$ cat src/rtl/mem_pkg.sv
// Shared definitions for the MEM-stage SRAM responder: op codes, FSM state
// encoding, byte-lane indices and op classification helpers.
package mem_pkg;

  localparam logic [7:0] MEM_NOP = 8'h00;
  localparam logic [7:0] MEM_LB  = 8'h01;
  localparam logic [7:0] MEM_LW  = 8'h02;
  localparam logic [7:0] MEM_SB  = 8'h03;
  localparam logic [7:0] MEM_SW  = 8'h04;

  typedef enum logic [1:0] {
    IDLE   = 2'd0,
    ACCESS = 2'd1,
    DONE   = 2'd2
  } state_e;

  localparam logic [1:0] LANE0 = 2'd0;
  localparam logic [1:0] LANE1 = 2'd1;
  localparam logic [1:0] LANE2 = 2'd2;
  localparam logic [1:0] LANE3 = 2'd3;

  // Unknown op codes classify as neither load nor store, i.e. behave as NOP.
  function automatic logic is_load(input logic [7:0] op);
    return (op == MEM_LB) || (op == MEM_LW);
  endfunction

  function automatic logic is_store(input logic [7:0] op);
    return (op == MEM_SB) || (op == MEM_SW);
  endfunction

  function automatic logic is_word(input logic [7:0] op);
    return (op == MEM_LW) || (op == MEM_SW);
  endfunction

endpackage

$ cat src/rtl/mem_access_if.sv
// Asynchronous-SRAM bus: the controller drives strobes/address/data through
// the master modport, the memory (or its model) uses the slave modport.
interface mem_access_if #(
  parameter int ADDR_W = 20
);
  logic              sram_ce_n;
  logic              sram_oe_n;
  logic              sram_we_n;
  logic [3:0]        sram_be_n;
  logic [ADDR_W-1:0] sram_addr;
  logic [31:0]       sram_wdata;
  logic [31:0]       sram_rdata;
  logic              sram_wdata_oe;

  modport master (
    output sram_ce_n, sram_oe_n, sram_we_n, sram_be_n,
    output sram_addr, sram_wdata, sram_wdata_oe,
    input  sram_rdata
  );

  modport slave (
    input  sram_ce_n, sram_oe_n, sram_we_n, sram_be_n,
    input  sram_addr, sram_wdata, sram_wdata_oe,
    output sram_rdata
  );
endinterface

$ cat src/rtl/mem_byte_lane.sv
// Combinational little-endian lane logic: byte select + sign extension for
// LB, single-lane byte enable and byte replication for SB, full word otherwise.
module mem_byte_lane
  import mem_pkg::*;
(
  input  logic [7:0]  op_i,
  input  logic [1:0]  lane_i,
  input  logic [31:0] rdata_i,
  input  logic [31:0] store_data_i,
  output logic [31:0] load_data_o,
  output logic [31:0] store_wdata_o,
  output logic [3:0]  be_n_o
);

  logic [7:0] byte_sel;
  logic [3:0] lane_hit;

  for (genvar gi = 0; gi < 4; gi++) begin : g_lane
    assign lane_hit[gi] = (lane_i == 2'(gi));
  end

  always_comb begin
    byte_sel = rdata_i[7:0];
    case (lane_i)
      LANE0: byte_sel = rdata_i[7:0];
      LANE1: byte_sel = rdata_i[15:8];
      LANE2: byte_sel = rdata_i[23:16];
      LANE3: byte_sel = rdata_i[31:24];
      default: byte_sel = rdata_i[7:0];
    endcase
  end

  always_comb begin
    load_data_o   = rdata_i;
    store_wdata_o = store_data_i;
    be_n_o        = 4'hF;
    if (op_i == MEM_LB) begin
      load_data_o = {{24{byte_sel[7]}}, byte_sel};
      be_n_o      = ~lane_hit;
    end else if (op_i == MEM_SB) begin
      store_wdata_o = {4{store_data_i[7:0]}};
      be_n_o        = ~lane_hit;
    end else if (is_word(op_i)) begin
      be_n_o = 4'h0;
    end
  end

endmodule

$ cat src/rtl/mem_access.sv
// MEM-stage responder: fixed wait-state SRAM access that stalls the pipeline.
// Optional MEM_ALIGN_CHECK_EN adds addr_err and rejects misaligned LW/SW.
module mem_access
  import mem_pkg::*;
#(
  parameter int WAIT_CYCLES = 2,
  parameter int ADDR_W      = 20
) (
  input  logic        clk,
  input  logic        rst,
  input  logic [7:0]  mem_op_i,
  input  logic [31:0] mem_addr_i,
  input  logic [31:0] mem_data_i,
  input  logic [31:0] wdata_i,
  input  logic [4:0]  waddr_i,
  input  logic        we_i,
  output logic [31:0] wdata_o,
  output logic [4:0]  waddr_o,
  output logic        we_o,
  output logic        stall_req,
`ifdef MEM_ALIGN_CHECK_EN
  output logic        addr_err,
`endif
  mem_access_if.master sram
);

  localparam logic [3:0] CNT_LAST = 4'(WAIT_CYCLES - 1);

  state_e            state_q, state_d;
  logic [3:0]        cnt_q;
  logic [31:0]       load_q;
  logic              ce_n_q, oe_n_q, we_n_q, wdata_oe_q;
  logic [3:0]        be_n_q;
  logic [ADDR_W-1:0] addr_q;
  logic [31:0]       wdata_q;

  logic [31:0] lane_load, lane_wdata;
  logic [3:0]  lane_be_n;
  logic        op_load, op_store, op_mem, misalign, start;
  logic        unused_addr_bits;

  assign op_load  = is_load(mem_op_i);
  assign op_store = is_store(mem_op_i);
  assign op_mem   = op_load || op_store;
  assign unused_addr_bits = ^mem_addr_i[31:ADDR_W+2];

`ifdef MEM_ALIGN_CHECK_EN
  assign misalign = is_word(mem_op_i) && (mem_addr_i[1:0] != 2'b00);
  assign addr_err = rst && (state_q == IDLE) && misalign;
`else
  assign misalign = 1'b0;
`endif

  assign start = (state_q == IDLE) && op_mem && !misalign;

  mem_byte_lane u_lane (
    .op_i          (mem_op_i),
    .lane_i        (mem_addr_i[1:0]),
    .rdata_i       (sram.sram_rdata),
    .store_data_i  (mem_data_i),
    .load_data_o   (lane_load),
    .store_wdata_o (lane_wdata),
    .be_n_o        (lane_be_n)
  );

  always_comb begin
    state_d   = state_q;
    wdata_o   = wdata_i;
    waddr_o   = waddr_i;
    we_o      = we_i;
    stall_req = 1'b0;
    case (state_q)
      IDLE: begin
        if (op_mem) begin
          we_o      = 1'b0;
          stall_req = !misalign;
          if (!misalign) state_d = ACCESS;
        end
      end
      ACCESS: begin
        we_o      = 1'b0;
        stall_req = 1'b1;
        if (cnt_q == CNT_LAST) state_d = DONE;
      end
      DONE: begin
        if (op_load) wdata_o = load_q;
        state_d = IDLE;
      end
      default: state_d = IDLE;
    endcase
    if (!rst) begin
      wdata_o   = '0;
      waddr_o   = '0;
      we_o      = 1'b0;
      stall_req = 1'b0;
    end
  end

  // Strobes are registered so the SRAM never sees combinational glitches.
  always_ff @(posedge clk or negedge rst) begin
    if (!rst) begin
      state_q    <= IDLE;
      cnt_q      <= '0;
      load_q     <= '0;
      ce_n_q     <= 1'b1;
      oe_n_q     <= 1'b1;
      we_n_q     <= 1'b1;
      be_n_q     <= 4'hF;
      addr_q     <= '0;
      wdata_q    <= '0;
      wdata_oe_q <= 1'b0;
    end else begin
      state_q <= state_d;
      case (state_q)
        IDLE: begin
          if (start) begin
            cnt_q      <= '0;
            ce_n_q     <= 1'b0;
            oe_n_q     <= !op_load;
            we_n_q     <= !op_store;
            be_n_q     <= lane_be_n;
            addr_q     <= mem_addr_i[ADDR_W+1:2];
            wdata_q    <= lane_wdata;
            wdata_oe_q <= op_store;
          end
        end
        ACCESS: begin
          cnt_q <= cnt_q + 4'd1;
          if (cnt_q == CNT_LAST) begin
            if (op_load) load_q <= lane_load;
            ce_n_q     <= 1'b1;
            oe_n_q     <= 1'b1;
            we_n_q     <= 1'b1;
            be_n_q     <= 4'hF;
            wdata_oe_q <= 1'b0;
          end
        end
        default: ;
      endcase
    end
  end

  assign sram.sram_ce_n     = ce_n_q;
  assign sram.sram_oe_n     = oe_n_q;
  assign sram.sram_we_n     = we_n_q;
  assign sram.sram_be_n     = be_n_q;
  assign sram.sram_addr     = addr_q;
  assign sram.sram_wdata    = wdata_q;
  assign sram.sram_wdata_oe = wdata_oe_q;

endmodule

$ cat src/flat_wrapper.sv
// flat-port wrapper written by rule: the top's interface ports become plain ports
module mem_access_flat import mem_pkg::*;
#(
  parameter int WAIT_CYCLES = 2,
  parameter int ADDR_W      = 20
)
  (clk, rst, mem_op_i, mem_addr_i, mem_data_i, wdata_i, waddr_i, we_i, wdata_o, waddr_o, we_o, stall_req, sram_sram_ce_n, sram_sram_oe_n, sram_sram_we_n, sram_sram_be_n, sram_sram_addr, sram_sram_wdata, sram_sram_wdata_oe, sram_sram_rdata);
  mem_access_if #(.ADDR_W(ADDR_W)) sram_i ();
  input  logic clk;
  input  logic rst;
  input  logic [7:0] mem_op_i;
  input  logic [31:0] mem_addr_i;
  input  logic [31:0] mem_data_i;
  input  logic [31:0] wdata_i;
  input  logic [4:0] waddr_i;
  input  logic we_i;
  output logic [31:0] wdata_o;
  output logic [4:0] waddr_o;
  output logic we_o;
  output logic stall_req;
  output wire logic [$bits(sram_i.sram_ce_n)-1:0] sram_sram_ce_n;
  output wire logic [$bits(sram_i.sram_oe_n)-1:0] sram_sram_oe_n;
  output wire logic [$bits(sram_i.sram_we_n)-1:0] sram_sram_we_n;
  output wire logic [$bits(sram_i.sram_be_n)-1:0] sram_sram_be_n;
  output wire logic [$bits(sram_i.sram_addr)-1:0] sram_sram_addr;
  output wire logic [$bits(sram_i.sram_wdata)-1:0] sram_sram_wdata;
  output wire logic [$bits(sram_i.sram_wdata_oe)-1:0] sram_sram_wdata_oe;
  input wire logic [$bits(sram_i.sram_rdata)-1:0] sram_sram_rdata;
  assign sram_sram_ce_n = sram_i.sram_ce_n;
  assign sram_sram_oe_n = sram_i.sram_oe_n;
  assign sram_sram_we_n = sram_i.sram_we_n;
  assign sram_sram_be_n = sram_i.sram_be_n;
  assign sram_sram_addr = sram_i.sram_addr;
  assign sram_sram_wdata = sram_i.sram_wdata;
  assign sram_sram_wdata_oe = sram_i.sram_wdata_oe;
  assign sram_i.sram_rdata = sram_sram_rdata;
  mem_access #(.WAIT_CYCLES(WAIT_CYCLES), .ADDR_W(ADDR_W)) u_core (.clk(clk), .rst(rst), .mem_op_i(mem_op_i), .mem_addr_i(mem_addr_i), .mem_data_i(mem_data_i), .wdata_i(wdata_i), .waddr_i(waddr_i), .we_i(we_i), .wdata_o(wdata_o), .waddr_o(waddr_o), .we_o(we_o), .stall_req(stall_req), .sram(sram_i));
endmodule
$ cat config.mk
export PLATFORM = asap7
export DESIGN_NAME = mem_access_flat
export DESIGN_NICKNAME = d
export VERILOG_FILES = /design/src/rtl/mem_pkg.sv /design/src/rtl/mem_access_if.sv /design/src/rtl/mem_byte_lane.sv /design/src/rtl/mem_access.sv /design/src/flat_wrapper.sv
export SDC_FILE = /design/constraint.sdc
export NUM_CORES = 1
export LEC_CHECK = 0
export CAP_MARGIN = 20
export CORE_ASPECT_RATIO = 0.8
export CORE_MARGIN = 1
export CORE_UTILIZATION = 64
export CORNER = BC
export DETAILED_ROUTE_END_ITERATION = 10
export DONT_BUFFER_PORTS = 1
export GPL_ROUTABILITY_DRIVEN = 0
export PLACE_DENSITY = 0.82
export SYNTH_ARGS = -nofsm -noshare
export SYNTH_HDL_FRONTEND = slang
export SYNTH_SLANG_ARGS = --single-unit
export TNS_END_PERCENT = 10
$ cat constraint.sdc
# times in ps, capacitances in fF
create_clock -name clk -period 225 [get_ports clk]
set_input_delay 33.75 -clock clk [delete_from_list [all_inputs] [get_ports clk]]
set_output_delay 33.75 -clock clk [all_outputs]
set_load 0.5 [all_outputs]
==> run_results.csv <==
group,metric,value,unit
cells_and_area,drive_above_1_share,41.5,%
logic_synthesis,ys_ff_latch,98,
placed_design,hpwl,1530,um
die,die-area,197,um2
timing,hold_viol_final,0,
timing,setup_viol,34,
worst_setup_path,critPathMaxStageDelay,46,ps
cells_and_area,final_area,109,um2
worst_setup_path,rr_worst_depth,9,
worst_setup_path,cp_num_buf_inv,3,
timing,fmaxAchievable,3.97,GHz
detailed_routing,wl_m2,688,um
timing,fin_crit,252,ps
die,core_area,141,um2
worst_setup_path,cpMaxStageDelayCell,"DFFASRHQNx1",
placed_design,place_area,96.6,um2
logic_synthesis,synth_top_area_share,40.1,%
die,initial_core_util,65.7,%
placed_design,place_ws,10.8,ps
detailed_routing,drc_errors,0,
worst_setup_path,required,191,ps
clock_tree,clock_latency,51,ps
cells_and_area,nets,1011,
worst_setup_path,cp-start-kind,"register",
timing,rsz0062_at_grt,"yes",
detailed_routing,wl,2280,um
logic_synthesis,yosys.area.top_type,"DFFASRHQNx1",
die,rows,39,
detailed_routing,viasPerCell,7.71,
logic_synthesis,ys_seq_area_share,40.1,%
logic_synthesis,ys.flop_type,"DFFASRHQNx1",
clock_tree,cts_tree,"built",
power_and_ir_drop,vdd_drop_max,7330,uV
detailed_routing,drtPass1Iterations,4,
grt,grt-ovfl-total,0,
logic_synthesis,synthArstFlopShare,100,%
worst_setup_path,critPathArrivalTime,218,ps
timing,drv_slew,0,
worst_setup_path,crit_family,"simple AND/OR/NAND/NOR gates",
cells_and_area,syn2layout_area_growth,18.1,%
grt,grt_max_degree,99,
worst_setup_path,endpoint_kind,"output pin",
clock_tree,clk_pin_slew,23,ps
hold_path,hold_path_depth,3,
logic_synthesis,synth_cells,660,
die,die_w,15.5,um
power_and_ir_drop,leakage,62.1,nW
clock_tree,htree_levels,3,
detailed_routing,detail_route.wl_per_cell,2.40,um
timing,max_slew_margin,46.2,%
die,die_h,12.8,um
status,status,"finished with violations",
detailed_routing,routed-wl-m3,1050,um
grt,grt_use_total,13.2,%
hold_path,min_path_type,"primary input to register",
placed_design,io_buffers,0,
cells_and_area,final_util,77.6,%
logic_synthesis,syn_avg_cell_area,0.140,um2
timing,tightestPinTransition,172,ps
detailed_routing,initialDrtViolationCount,195,
job,max_cap_viol_count,0,
timing,fin_hold_ws,3.05,ps
clock_tree,clock-root-buffer,"BUFx4",
clock_tree,cts.sinks,98,
grt,grt_pass1_vias,6643,
grt,grt_pass1_wl,3360,um
timing,post-route-period-util,112,%
worst_setup_path,crit_fanout,8,
timing,worst_clock_skew,3.84,ps
detailed_routing,highest_layer,"M5",
detailed_routing,vias,7327,
logic_synthesis,synthDistinctLibCells,39,
logic_synthesis,yosysWarnings,1,
worst_setup_path,path_depth,6,
logic_synthesis,syn_area,92.7,um2
detailed_routing,m4_length,348,um
worst_setup_path,crit_type,"register to output pin",
status,violations,"negative setup slack",
power_and_ir_drop,powerDensity,15400,nW/um2
die,ioPinCount,243,
timing,finalSetupTns,-746,ps
clock_tree,cts_max_path_buffers,2,
worst_setup_path,crit_chain,"INVx1 > OR5x2 > BUFx6f > BUFx4f > AND2x2 > OA21x2",
logic_synthesis,synth.area.top_cells,"DFFASRHQNx1, AO21x1, AND2x2",
cells_and_area,antenna_cells,0,
clock_tree,cts_buffers,9,
detailed_routing,ant_nets,0,
timing,setup_ws,-26.7,ps
[per-stage QoR]
step           total power [mW]  instances
2_1_floorplan              1.21        757
3_3_place_gp               1.25        808
3_5_place_dp               1.25        808
4_1_cts                    1.67        928
5_1_grt                    1.74        950
6_report                   1.69        950
[registers in the layout, indices dropped and copies added (netlist names)]
name	flops
u_core.cnt_q	4
u_core.load_q	32
u_core.sram.sram_addr	20
u_core.sram.sram_be_n	4
u_core.sram.sram_ce_n	1
u_core.sram.sram_oe_n	1
u_core.sram.sram_wdata	32
u_core.sram.sram_wdata_oe	1
u_core.sram.sram_we_n	1
u_core.state_q	2
[layout make-up]
| cell class | count | area (um2) |
|---|---|---|
| Timing Repair Buffer | 153 | 13.2 |
| Multi-Input combinational cell | 430 | 47.1 |
| Tie cell | 98 | 4.29 |
| Clock buffer | 9 | 0.919 |
| Inverter | 77 | 3.43 |
| Clock inverter | 7 | 1.09 |
| Fill cell | 597 | 31.6 |
| Sequential cell | 98 | 37.1 |
| Tap cell | 78 | 2.27 |
[cell families (layout without fill, tap and decap cells)]
family,count (synthesis),count (layout),share of synthesized area (%)
buffers and inverters,131,246,9.61
AOI/OAI and AO/OA,242,242,31.4
xor gates and xnor gates,1,1,0.173
other,1,98,0.0472
and+or+nand+nor,187,187,18.7
DFF,98,98,40.1
[worst paths after layout]
path | startpoint | endpoint | slack, ps
max in group asynchronous | rst | u_core.sram.sram_be_n[1] | 120
worst max register to register | u_core.state_q[1] | u_core.load_q[6] | 6
worst min register to register | u_core.sram.sram_we_n | u_core.sram.sram_we_n | 41
worst min-delay path | mem_addr_i[11] | u_core.sram.sram_addr[9] | 3
min in group asynchronous | rst | u_core.sram.sram_addr[4] | 11
worst max-delay path | u_core.state_q[0] | wdata_o[30] | -27
[power by group]
group          switching (mW)  leakage [nW]  total, mW  internal, mW
Clock                   0.252          1.26      0.374         0.123
Sequential             0.0518          11.6      0.763         0.712
Combinational           0.268          49.3      0.551         0.283
Total                   0.571          62.1       1.69          1.12
[Yosys cell counts, types with 2 or more instances]
| cell type | instances |
|---|---|
| NAND2x1 | 10 |
| AO21x1 | 89 |
| AND2x2 | 76 |
| BUFx6f | 12 |
| AOI21x1 | 10 |
| AO31x2 | 7 |
| DFFASRHQNx1 | 98 |
| OAI21x1 | 28 |
| OR5x1 | 3 |
| OR3x1 | 4 |
| OR2x2 | 2 |
| INVx1 | 75 |
| OA31x2 | 29 |
| BUFx12f | 3 |
| BUFx2 | 31 |
| AND3x1 | 33 |
| OA21x2 | 61 |
| AND5x1 | 9 |
| OR4x1 | 2 |
| AO221x2 | 4 |
| BUFx3 | 8 |
| NOR2x1 | 39 |
| NOR3x1 | 2 |
| AOI22x1 | 4 |
| AO221x1 | 7 |
[placed cells by master, fill, tap and decap left out, types with 2 or more instances in the layout]
cell,count
BUFx4,9
INVx2,2
OR5x1,2
OR4x1,2
BUFx3,21
AO221x1,7
BUFx12f,4
INVx3,2
AO31x2,7
NOR2x1,39
BUFx2,114
AND2x2,68
OA31x2,29
INVx4,2
AND5x1,9
BUFx4f,2
DFFASRHQNx1,98
BUFx6f,11
OAI21x1,28
OR2x2,2
TIEHIx1,98
AND2x4,9
NOR3x1,2
OA21x2,61
AO221x2,4
AND3x1,33
AOI21x1,10
NAND2x1,10
AOI22x1,4
OR3x1,4
INVx5,2
AO21x1,89
INVx1,74
[what timing repair did]
action / in CTS / in global routing
pin swaps: 4 / 3
gates cloned: 3 / 2
hold buffers: 96 / 19
hold endpoints to repair: 185 / 20
setup buffers: 5 / 1
setup endpoints to repair: 34 / 35
[per-layer routing]
metal / vias to the layer above / global-route usage, %
M2: 3787 / 29.0
M5: 0 / 6.37
M1: 2560 / -
M7: - / 0
M3: 794 / 25.2
M4: 186 / 4.97
M6: 0 / 0
[tightest hold or removal path: stages]
cell	delay, ps
BUFx2	10
AND3x1	10
AO21x1	13
No activity file was read; power rests on OpenSTA's default activity.
